[config.mk]
export PLATFORM = asap7
export DESIGN_NAME = rl_force_collector
export DESIGN_NICKNAME = d
export VERILOG_FILES = /design/src/rtl/rl_force_collector.sv
export SDC_FILE = /design/constraint.sdc
export NUM_CORES = 1
export LEC_CHECK = 0
export BUFFER_PORTS_ARGS = -buffer_cell BUFx2_ASAP7_75t_R
export CAP_MARGIN = 20
export CORE_AREA = 2 2 21.9 22.1
export CORNER = WC
export DETAILED_ROUTE_END_ITERATION = 10
export DIE_AREA = 0 0 23.9 24.1
export PLACE_DENSITY = 0.9
export SETUP_SLACK_MARGIN = 50.0
export SYNTH_ARGS = -nofsm -noshare
export SYNTH_HDL_FRONTEND = slang
export SYNTH_SLANG_ARGS = --single-unit
[constraint.sdc]
# times in ps, capacitances in fF
create_clock -name clk -period 1190 [get_ports clk]
set_input_delay 238 -clock clk [delete_from_list [all_inputs] [get_ports clk]]
set_output_delay 238 -clock clk [all_outputs]
set_load 0.5 [all_outputs]
[src/rtl/rl_force_collector.sv]
`default_nettype none
// rl_force_collector: merges CHANNEL_NUM pipeline force streams through 1-entry buffers and a
// round-robin arbiter into a single registered output. Optional counters: RL_COLLECTOR_STATS_EN.
module rl_force_collector #(
   parameter int DATA_WIDTH  = 32,
   parameter int CHANNEL_NUM = 8,
   parameter int CH_ID_WIDTH = 3,
   parameter int COUNT_WIDTH = 16
) (
   input  logic                              clk,
   input  logic                              rst,
   input  logic                              start,
   input  logic [CHANNEL_NUM*DATA_WIDTH-1:0] in_force,
   input  logic [CHANNEL_NUM-1:0]            in_valid,
   output logic [CHANNEL_NUM-1:0]            in_ready,
   input  logic [CHANNEL_NUM-1:0]            in_done,
   output logic [DATA_WIDTH-1:0]             out_force,
   output logic [CH_ID_WIDTH-1:0]            out_ch,
   output logic                              out_valid,
   input  logic                              out_ready,
   output logic                              busy,
   output logic                              done,
   output logic [COUNT_WIDTH-1:0]            result_count,
   output logic                              drop_err
);

   typedef enum logic [1:0] {
      IDLE    = 2'd0,
      COLLECT = 2'd1,
      DRAIN   = 2'd2,
      DONE    = 2'd3
   } state_t;

   state_t                   state_q, state_d;
   logic [CHANNEL_NUM-1:0]   buf_valid_q;
   logic [DATA_WIDTH-1:0]    buf_data_q [CHANNEL_NUM];
   logic [CHANNEL_NUM-1:0]   done_seen_q, done_seen_d;
   logic [CH_ID_WIDTH-1:0]   rr_ptr_q, rr_ptr_d;
   logic                     out_valid_q, out_valid_d;
   logic [DATA_WIDTH-1:0]    out_force_q, out_force_d;
   logic [CH_ID_WIDTH-1:0]   out_ch_q, out_ch_d;

   logic                     run_active, start_ok, out_load, grant_found;
   logic [CHANNEL_NUM-1:0]   accept, grant_oh;
   logic [CH_ID_WIDTH-1:0]   grant_id;
   logic [DATA_WIDTH-1:0]    grant_data;

   assign run_active = (state_q == COLLECT) || (state_q == DRAIN);
   assign start_ok   = start && ((state_q == IDLE) || (state_q == DONE));
   assign in_ready   = ~buf_valid_q & {CHANNEL_NUM{run_active}};
   assign accept     = in_valid & in_ready;
   assign out_load   = !out_valid_q || out_ready;

   // Outer loop walks offsets from the pointer so the nearest full buffer wins.
   always_comb begin
      grant_oh    = '0;
      grant_id    = '0;
      grant_found = 1'b0;
      if (out_load) begin
         for (int i = 0; i < CHANNEL_NUM; i++) begin
            for (int c = 0; c < CHANNEL_NUM; c++) begin
               if (!grant_found && buf_valid_q[c] &&
                   ((int'(rr_ptr_q) + i == c) || (int'(rr_ptr_q) + i == c + CHANNEL_NUM))) begin
                  grant_found = 1'b1;
                  grant_oh[c] = 1'b1;
                  grant_id    = CH_ID_WIDTH'(c);
               end
            end
         end
      end
   end

   always_comb begin
      grant_data = '0;
      for (int c = 0; c < CHANNEL_NUM; c++) begin
         if (grant_oh[c]) grant_data = grant_data | buf_data_q[c];
      end
   end

   always_comb begin
      state_d     = state_q;
      done_seen_d = done_seen_q;
      rr_ptr_d    = rr_ptr_q;
      out_valid_d = out_valid_q;
      out_force_d = out_force_q;
      out_ch_d    = out_ch_q;
      case (state_q)
         IDLE, DONE: begin
            if (start_ok) begin
               state_d     = COLLECT;
               done_seen_d = '0;
            end
         end
         COLLECT: begin
            done_seen_d = done_seen_q | in_done;
            if (&done_seen_q) state_d = DRAIN;
         end
         DRAIN: begin
            // A late capture on this edge would strand data in DONE, so wait for it.
            if ((buf_valid_q == '0) && (accept == '0) && !out_valid_q) state_d = DONE;
         end
         default: state_d = IDLE;
      endcase
      if (grant_found) begin
         out_valid_d = 1'b1;
         out_force_d = grant_data;
         out_ch_d    = grant_id;
         rr_ptr_d    = (grant_id == CH_ID_WIDTH'(CHANNEL_NUM - 1)) ? '0 : grant_id + 1'b1;
      end else if (out_valid_q && out_ready) begin
         out_valid_d = 1'b0;
      end
   end

   always_ff @(posedge clk or negedge rst) begin
      if (!rst) begin
         state_q     <= IDLE;
         done_seen_q <= '0;
         rr_ptr_q    <= '0;
         out_valid_q <= 1'b0;
         out_force_q <= '0;
         out_ch_q    <= '0;
      end else begin
         state_q     <= state_d;
         done_seen_q <= done_seen_d;
         rr_ptr_q    <= rr_ptr_d;
         out_valid_q <= out_valid_d;
         out_force_q <= out_force_d;
         out_ch_q    <= out_ch_d;
      end
   end

   always_ff @(posedge clk or negedge rst) begin
      if (!rst) begin
         buf_valid_q <= '0;
         for (int c = 0; c < CHANNEL_NUM; c++) buf_data_q[c] <= '0;
      end else begin
         for (int c = 0; c < CHANNEL_NUM; c++) begin
            if (accept[c]) begin
               buf_valid_q[c] <= 1'b1;
               buf_data_q[c]  <= in_force[c*DATA_WIDTH +: DATA_WIDTH];
            end else if (grant_oh[c]) begin
               buf_valid_q[c] <= 1'b0;
            end
         end
      end
   end

`ifdef RL_COLLECTOR_STATS_EN
   logic [COUNT_WIDTH-1:0] result_count_q;
   logic                   drop_err_q;

   always_ff @(posedge clk or negedge rst) begin
      if (!rst) begin
         result_count_q <= '0;
         drop_err_q     <= 1'b0;
      end else if (start_ok) begin
         result_count_q <= '0;
         drop_err_q     <= 1'b0;
      end else begin
         if (out_valid_q && out_ready && !(&result_count_q))
            result_count_q <= result_count_q + 1'b1;
         if (!run_active && (|in_valid))
            drop_err_q <= 1'b1;
      end
   end

   assign result_count = result_count_q;
   assign drop_err     = drop_err_q;
`else
   assign result_count = '0;
   assign drop_err     = 1'b0;
`endif

   assign out_valid = out_valid_q;
   assign out_force = out_force_q;
   assign out_ch    = out_ch_q;
   assign busy      = run_active;
   assign done      = (state_q == DONE);

endmodule
`default_nettype wire

==> results.ini, run 1 <==
[sta]
finalWorstSetupSlack_ps = 78.2
worst_pin_slew_ps = 255
skew_ps = 12.6
period_minus_slack_ps = 1112
max_freq_mhz = 899
timing.final.crit_share = 0.934
hold_viol = 0
setup_viol = 0
maxSlewHeadroom = 0.203
setup-tns-final_ps = 0
whs_ps = 84.4
rsz0062_at_grt = no
drv_slew = 0

[floorplan]
die_x_um = 23.9
ios = 339
die-area_um2 = 576
fp-row-count = 73
coreArea_um2 = 391
die_h_um = 24.1
start_util = 0.618

[final_layout]
nets = 2475
diodes = 0
syn_to_final_growth_pct = 18.5
layout-drive-gt1-share = 0.305
finalCoreUtilization = 0.733
fill_cells = 1820

[synthesis]
yosysUniqueCellTypes = 41
ys_seq_area_frac = 0.491
synth_most_common_cell = DFFASRHQNx1
synth_common_cells = 313 x DFFASRHQNx1, 281 x AO21x1, 204 x NOR2x1
synth_flop_cell = DFFASRHQNx1
synth_area_per_cell_um2 = 0.150
synthesis.area_um2 = 242
ys_async_sr_fraction = 1.00
synth_seq_cells = 313
synth_top_area_share = 0.491
yosys.area.top_type = DFFASRHQNx1
synth_area_leaders = DFFASRHQNx1 49%, AO21x1 10%, NOR2x1 7.4%
yosys_warnings = 1
synthesis.instances = 1607

[placed_design]
dp_slack_ps = 111
place_congestion = 0.711
dp_hpwl_mm = 4.90
portBuffers = 321

[critical_path]
startpoint = rr_ptr_q[0]
crit_type = register to register
arrival_ps = 1224
critPathCaptureType = register
rr_startpoint = rr_ptr_q[0]
cp_data_required_time_ps = 1303
cp_max_fo = 21
cp-start-kind = register

[route]
wl_m3_mm = 2.82
dr.pass1.iters = 6
final_antenna_net_count = 0
drt_iter0_drc = 699
avgViaCountPerCell = 7.75
vias = 18379
m2Wirelength_mm = 1.94
routedWlPerCell_um = 2.75
wl_m4_mm = 1.26
drc = 0
wirelength_mm = 6.51

[grt]
overflow = 0
grt_usage = 0.132
grt_max_degree = 99
grt_pass1_wl_mm = 9.58
first_global_vias = 16367

[clocking]
cts_sinks = 313
cts-htree-levels = 2
path_clk_slew_ps = 23
cts-hold-fix-buffers = 0
cts_tree = done
ctsResizeCount = 0
clk_latency_ps = 149
post-cts-setup-buffer-count = 0
root_buffer = BUFx4
cts_buffers = 40
clock_path_buffers = 3

[power_and_ir_drop]
design_power_total_uw = 1300
peakVddDrop_mv = 1.59
power_density_nw_per_um2 = 4530
power_leakage_uw = 2.58

[outcome]
status = complete, no violations

[worst_hold_path]
hold_class = register to register
hp-start = out_ch[0]

[run]
cap_violations = 0

[kinds of logic (layout without fill, tap and decap cells)]
group / count (synthesis) / count (layout) / share of synthesized area
AO/OA/AOI/OAI: 541 / 541 / 0.257
XOR/XNOR: 1 / 1 / 0.000664
flip-flops: 313 / 313 / 0.491
AND/OR/NAND/NOR: 490 / 490 / 0.183
buffers and inverters: 260 / 551 / 0.0678
other: 2 / 330 / 0.000362
[cell usage in the layout, fill, tap and decap left out, types with 2 or more instances in the layout]
cell type | synthesis | final
AND2x2 | 100 | 100
AND3x1 | 25 | 25
AND4x1 | 15 | 15
AO21x1 | 281 | 280
AO221x1 | 34 | 34
AO31x2 | 5 | 5
AO32x1 | 5 | 5
AOI211x1 | 3 | 3
AOI21x1 | 3 | 3
AOI22x1 | 2 | 2
BUFx10 | 0 | 4
BUFx2 | 119 | 350
BUFx3 | 4 | 5
BUFx4 | 0 | 5
BUFx5 | 0 | 7
BUFx6f | 4 | 4
BUFx8 | 0 | 46
DFFASRHQNx1 | 313 | 313
INVx1 | 127 | 125
INVx2 | 1 | 3
NAND2x1 | 32 | 32
NAND3x1 | 5 | 5
NOR2x1 | 204 | 204
NOR3x1 | 2 | 2
OA211x2 | 11 | 11
OA21x2 | 43 | 43
OA22x2 | 4 | 4
OA31x2 | 35 | 35
OAI21x1 | 40 | 40
OAI22x1 | 71 | 71
OR2x2 | 47 | 47
OR3x1 | 29 | 29
OR4x1 | 23 | 23
OR5x1 | 6 | 6
TIEHIx1 | 1 | 313
TIELOx1 | 1 | 17
[power breakdown]
group	internal, uW	total [uW]	switching, uW
Clock	125	212	86.8
Sequential	409	494	84.1
Combinational	276	593	315
Total	810	1300	486
[critical path: stages, from the launching register on]
cell and delay, ps:
DFFASRHQNx1 148, BUFx2 107, NOR2x1 45, AO21x1 47, AO21x1 42, OR4x1 102
OR3x1 99, OR3x1 68, OR5x1 83, OA211x2 68, OR2x2 89, BUFx2 86
OAI22x1 33, OA31x2 49
[state kept, by name, summed over array words and instances (netlist names)]
signal       count
buf_data_q     256
buf_valid_q      8
done_seen_q      8
out_ch           3
out_force       32
out_valid        1
rr_ptr_q         3
state_q          2
[per-stage QoR]
step           instance area [um2]  std cells
2_1_floorplan                  256       1935
3_3_place_gp                   276       2303
3_5_place_dp                   276       2303
4_1_cts                        286       2372
5_1_grt                        286       2372
6_report                       286       2372
[final timing paths]
path	slack (ps)	endpoint	depth (start not counted)
max in group asynchronous	834	buf_data_q[149]	2
max	78	out_force[27]	13
min reg2reg	84	out_ch[0]	1
min in group asynchronous	111	buf_data_q[40]	1
max reg2reg	78	out_force[27]	13
min	84	out_ch[0]	1
[final cells by class]
type	count	area (um2)	share of cell area
multi-input combinational	1032	106	0.372
tap	146	4.26	0.0149
clock inverter	2	0.190	0.000662
timing repair buffer	354	26.6	0.0928
inverter	128	5.64	0.0197
sequential	313	119	0.414
clock buffer	67	10.1	0.0354
tie	330	14.4	0.0504
[per-layer routing]
metal / vias to the layer above / track usage / share of wire
M5: 5 / 0.0572 / 0.075
M4: 354 / 0.0633 / 0.19
M1: 6353 / - / -
M7: - / 0 / 0.00015
M6: 2 / 0 / 0.00046
M3: 1973 / 0.235 / 0.43
M2: 9692 / 0.302 / 0.30
Note: power is estimated with default switching activity, not from simulation.
==> run 2: changes to the inputs <==
--- a/config.mk
+++ b/config.mk
@@ -5,7 +5,7 @@
 export SDC_FILE = /design/constraint.sdc
 export NUM_CORES = 1
 export LEC_CHECK = 0
-export BUFFER_PORTS_ARGS = -buffer_cell BUFx2_ASAP7_75t_R
+export BUFFER_PORTS_ARGS = -buffer_cell BUFx4_ASAP7_75t_R
 export CAP_MARGIN = 20
 export CORE_AREA = 2 2 21.9 22.1
 export CORNER = WC
==> run 2 against run 1 <==
Register-to-register slack better by 14 ps. Clock power is 12% lower. Critical path depth is the same. Power decreased by 0.64%. Count of clock-buffer cells in the layout shrank 9. Global-route usage rose by 0.19 points. First-iteration DRC count shrank 13%. Combinational power grew 2%. Setup slack improved by 14 ps. Hold slack hardly changed. Highest routed layer is now M6.
==> results.ini, run 2 (same netlist as run 1, synthesis figures left out) <==
[outcome]
status = complete, no violations

[placed_design]
post_dp_cell_area_um2 = 285  ; +3.4%
dp_hpwl_mm = 4.95  ; +0.96%
place_congestion = 0.689  ; -3.2%
dp_slack_ps = 86.5  ; -24.5 ps
portBuffers = 321  ; unchanged
place_inst = 2303  ; unchanged

[clocking]
cts_tree = done
cts-hold-fix-buffers = 0  ; unchanged
cts_buffers = 39  ; -2.5%
clock_path_buffers = 3  ; unchanged
path_clk_slew_ps = 22  ; about the same
root_buffer = BUFx4
cts-htree-levels = 2  ; unchanged
clk_latency_ps = 150  ; about the same
cts_sinks = 313  ; unchanged

[sta]
skew_ps = 13.4  ; +0.826 ps
maxSlewHeadroom = 0.0996  ; -0.103
hold_viol = 0  ; unchanged
worst_pin_slew_ps = 288  ; +33.1 ps
drv_slew = 0  ; unchanged
finalWorstSetupSlack_ps = 92.6  ; +14.3 ps
setup_viol = 0  ; unchanged
setup-tns-final_ps = 0  ; unchanged
timing.final.crit_share = 0.922  ; -0.0120
max_freq_mhz = 911  ; +1.3%
period_minus_slack_ps = 1097  ; -14.3 ps
rsz0062_at_grt = no

[critical_path]
critPathCaptureType = register
ff2ff_setup_slack_ps = 93  ; +14 ps
startpoint = rr_ptr_q[0]
r2r-end = out_force[19]
crit_path_end = out_force[19]
arrival_ps = 1209  ; -15 ps
cp_data_required_time_ps = 1302  ; about the same
max_stage_delay_ps = 167  ; +19 ps
slowest_stage = DFFASRHQNx1
worstPathCellList = BUFx2, AND2x2, NAND2x1, OAI22x1, OR4x1, OR3x1, OR3x1, OR5x1, OA211x2, OR2x2, BUFx2, OAI22x1, OA31x2
rr_startpoint = rr_ptr_q[0]
rr_worst_depth = 13  ; unchanged
critPathBufInv = 2  ; unchanged
cp-start-kind = register
crit_type = register to register
cp_max_fo = 16  ; -24%
path_depth = 13  ; unchanged
critical-path-top-delay-family = simple AND/OR/NAND/NOR gates

[floorplan]
fp-row-count = 73  ; unchanged
ios = 339  ; unchanged
start_util = 0.618  ; unchanged
die-area_um2 = 576  ; unchanged
coreArea_um2 = 391  ; unchanged
die_x_um = 23.9  ; unchanged
die_h_um = 24.1  ; unchanged

[final_layout]
largest_reg_flops = 256  ; unchanged
final_common_cell = BUFx4
syn_to_final_growth_pct = 21.7
nets = 2474  ; -0.040%
fill_cells = 1855  ; +1.9%
finalCoreUtilization = 0.753  ; +0.0195
largest-register = buf_data_q
stdcell_area_um2 = 294  ; +2.7%
mostFrequentLayoutCells = 325 x BUFx4, 313 x DFFASRHQNx1, 313 x TIEHIx1, 280 x AO21x1, 204 x NOR2x1
layout-drive-gt1-share = 0.302  ; -0.00269
instances_no_fill = 2362  ; -0.42%
diodes = 0  ; unchanged

[power_and_ir_drop]
power_density_nw_per_um2 = 4390  ; -3.2%
power_leakage_uw = 2.78  ; +7.7%
peakVddDrop_mv = 1.76  ; +11%

[grt]
grt_usage = 0.133  ; +0.00190
grt_max_degree = 88  ; -11%
overflow = 0  ; unchanged
first_global_vias = 16298  ; -0.42%
grt_pass1_wl_mm = 9.73  ; +1.5%

[route]
wl_m4_mm = 1.24  ; -1.4%
routedWlPerCell_um = 2.77  ; +0.76%
avgViaCountPerCell = 7.80  ; +0.73%
wirelength_mm = 6.53  ; +0.34%
drt_iter0_drc = 609  ; -13%
dr.pass1.iters = 4  ; -2
vias = 18435  ; +0.30%
drc = 0  ; unchanged
wl_m3_mm = 2.89  ; +2.2%
m2Wirelength_mm = 1.95  ; +0.46%
final_antenna_net_count = 0  ; unchanged

[run]
cap_violations = 0  ; unchanged

[worst_hold_path]
hold_class = register to register

run 2: cell types whose count changed in the layout (fill, tap and decap cells not counted), sizes merged:
cell	delta
BUF	-9
INV	-1
run 2: routing by layer:
metal,share of wire,global-route usage,vias to the layer above
M6,0.0014,0,0
M2,0.30,0.310,9803
M5,0.069,0.0517,10
M1,-,-,6342
M7,0,0,-
M4,0.19,0.0599,342
M3,0.44,0.243,1938
run 2: worst min path at each step:
stage	startpoint	to	slack, ps	cells past startpoint
2_1_floorplan	out_ch[0]	out_ch[0]	80	1
6_report	out_ch[0]	out_ch[0]	84	1
3_5_place_dp	out_ch[0]	out_ch[0]	85	1
3_3_place_gp	out_ch[0]	out_ch[0]	85	1
4_1_cts	out_ch[0]	out_ch[0]	85	1
5_1_grt	out_ch[0]	out_ch[0]	88	1
run 2: timing repair:
item	in CTS	in global routing
setup buffers	0	0
hold endpoints to repair	0	0
resized for setup	0	1
endpoints found under the setup margin	0	18
run 2: through the flow:
step           total power, uW  hold WS, ps
2_1_floorplan              985         80.4
3_3_place_gp              1090         84.6
3_5_place_dp              1100         84.8
4_1_cts                   1280         84.9
5_1_grt                   1330         88.2
6_report                  1290         84.4
run 2: power breakdown:
part | internal, uW | leakage [uW] | switching (uW)
clock | 103 | 0.154 | 82.7
sequential | 409 | 0.729 | 88.2
combinational | 294 | 1.90 | 310
total | 806 | 2.78 | 481
run 2: cell type report:
type,count,area [um2],area share
clock buffers,58,8.46,0.0288
clock inverters,1,0.102,0.000347
inverters,128,5.66,0.0192
multi-input cells,1032,106,0.362
flip-flops and latches,313,119,0.404
well taps,146,4.26,0.0145
tie cells,330,14.4,0.0491
repair buffers,354,36.0,0.122
==> run 3: changes to the inputs <==
--- a/config.mk
+++ b/config.mk
@@ -7,10 +7,10 @@
 export LEC_CHECK = 0
 export BUFFER_PORTS_ARGS = -buffer_cell BUFx4_ASAP7_75t_R
 export CAP_MARGIN = 20
-export CORE_AREA = 2 2 21.9 22.1
+export CORE_AREA = 2 2 20.2 24
 export CORNER = WC
 export DETAILED_ROUTE_END_ITERATION = 10
-export DIE_AREA = 0 0 23.9 24.1
+export DIE_AREA = 0 0 22.2 26
 export PLACE_DENSITY = 0.9
 export SETUP_SLACK_MARGIN = 50.0
 export SYNTH_ARGS = -nofsm -noshare
==> run 3 against run 2 <==
The flow now finishes with violations (max-slew violations). Sequential share of layout area increased by 0.14 points. Cell count decreased by 0.59%. Critical path depth unchanged. Global-route usage is 0.087 points lower. Routed wire length rose by 0.63%. First-iteration DRC count grew 7.6%. Largest cell class unchanged. Largest power group unchanged.
==> results.ini, run 3 (same netlist as run 1, synthesis figures left out) <==
[outcome]
status = complete, but fails checks
violations = max-slew violations

[sta]
worst_pin_slew_ps = 335  ; +47.1 ps
hold_viol = 0  ; unchanged
max_freq_mhz = 913  ; +0.18%
drv_slew = 40  ; +40
setup_viol = 0  ; unchanged
whs_ps = 92.7  ; +8.31 ps
rsz0062_at_grt = no
skew_ps = 14.1  ; +0.670 ps
period_minus_slack_ps = 1095  ; -1.97 ps
timing.final.crit_share = 0.921  ; -0.00165
maxSlewHeadroom = -0.0477  ; -0.147
setup-tns-final_ps = 0  ; unchanged

[floorplan]
ios = 339  ; unchanged
die_x_um = 22.2  ; -7.1%
fp-row-count = 80  ; +9.6%
die-area_um2 = 577  ; +0.21%
coreArea_um2 = 392  ; +0.33%
start_util = 0.616  ; -0.00205
die_h_um = 26  ; +7.9%

[grt]
grt_pass1_wl_mm = 9.67  ; -0.60%
overflow = 0  ; unchanged
grt_usage = 0.133  ; -0.000875
first_global_vias = 16371  ; +0.45%
grt_max_degree = 94  ; +6.8%

[final_layout]
largest_reg_flops = 256  ; unchanged
nets = 2452  ; -0.89%
layout-drive-gt1-share = 0.293  ; -0.00939
syn_to_final_growth_pct = 21.3
largest-register = buf_data_q
finalCoreUtilization = 0.747  ; -0.00517
instances_no_fill = 2348  ; -0.59%
diodes = 0  ; unchanged
mostFrequentLayoutCells = 320 x BUFx4, 313 x DFFASRHQNx1, 313 x TIEHIx1, 280 x AO21x1, 204 x NOR2x1
final_common_cell = BUFx4

[critical_path]
crit_type = register to register
arrival_ps = 1184  ; -25 ps
cp_data_required_time_ps = 1279  ; -23 ps
critPathCaptureType = register
cp_max_fo = 21  ; +5
cp-start-kind = register

[worst_hold_path]
hold_class = register to register

[route]
final_antenna_net_count = 0  ; unchanged
avgViaCountPerCell = 7.78  ; -0.32%
drt_iter0_drc = 655  ; +7.6%
dr.pass1.iters = 4  ; unchanged
vias = 18268  ; -0.91%
routedWlPerCell_um = 2.80  ; +1.2%
wirelength_mm = 6.58  ; +0.63%
drc = 0  ; unchanged

[placed_design]
place_congestion = 0.693  ; +0.64%
place_inst = 2316  ; +0.56%
dp_hpwl_mm = 5.05  ; +2.1%
portBuffers = 321  ; unchanged

[clocking]
post-cts-setup-buffer-count = 0  ; unchanged
root_buffer = BUFx8
clk_latency_ps = 128  ; -22 ps
cts-htree-levels = 1  ; -1
cts_sinks = 313  ; unchanged
cts_tree = done
ctsResizeCount = 0  ; unchanged
cts-hold-fix-buffers = 0  ; unchanged
clock_path_buffers = 3  ; unchanged
cts_buffers = 18  ; -54%
path_clk_slew_ps = 26  ; +4 ps

[power_and_ir_drop]
design_power_total_uw = 1280  ; -0.62%
peakVddDrop_mv = 1.68  ; -4.7%
power_leakage_uw = 2.78  ; -0.23%
power_density_nw_per_um2 = 4380  ; -0.27%

[run]
cap_violations = 0  ; unchanged

==> run 3: cell types whose count changed in the layout (fill, tap and decap cells not counted) <==
| cell | change |
|---|---|
| BUFx5 | -1 |
| INVx4 | +2 |
| BUFx12f | +1 |
| BUFx8 | -35 |
| BUFx10 | +2 |
| INVx2 | -1 |
| INVx8 | +1 |
| INVx3 | +2 |
| BUFx12 | -1 |
| INVx1 | +1 |
| BUFx16f | +16 |
| BUFx4 | -5 |
| BUFx2 | -10 |
==> run 3: worst paths after layout <==
kind	cells past startpoint	end	slack (ps)	startpoint
max	13	out_force[5]	95	rr_ptr_q[0]
min	1	out_ch[0]	93	out_ch[0]
max reg2reg	13	out_force[5]	95	rr_ptr_q[0]
min reg2reg	1	out_ch[0]	93	out_ch[0]
max in group asynchronous	2	buf_data_q[156]	857	rst
min in group asynchronous	1	buf_data_q[37]	101	rst
==> run 3: layout make-up <==
class,count,area (um2)
clock buffer,26,6.63
clock inverter,6,0.569
fill,1836,99.0
inverter,128,5.64
multi-input combinational,1032,106
sequential,313,119
tap,160,4.67
tie,330,14.4
timing repair buffer,353,35.9
==> run 3: per-layer routing <==
| layer | vias up | wire length, um | track usage |
|---|---|---|---|
| M7 | - | 0 | 0 |
| M6 | 2 | 1 | 0 |
| M5 | 4 | 476 | 0.0547 |
| M4 | 342 | 1080 | 0.0450 |
| M3 | 1816 | 3150 | 0.270 |
| M2 | 9812 | 1870 | 0.283 |
| M1 | 6292 | - | - |
==> run 3: worst max-delay path, cell delays in order (launching register included) <==
cell and delay, ps:
DFFASRHQNx1 159, BUFx2 94, AND2x2 57, NAND2x1 34
OAI22x1 28, OR4x1 99, OR3x1 100, OR3x1 69
OR5x1 83, OA211x2 67, OR2x2 87, BUFx6f 70
OAI22x1 36, OA31x2 52
==> run 3: stage by stage <==
stage	cell area (um2)	setup slack [ps]
after floorplan	256	342
after global placement	286	139
after detailed placement	286	128
after CTS	293	118
after global routing	293	83.5
final	293	94.5
==> run 3: power breakdown <==
group          internal (uW)  switching (uW)
clock                   92.8            84.3
combinational            295             311
sequential               409            87.7
total                    796             483
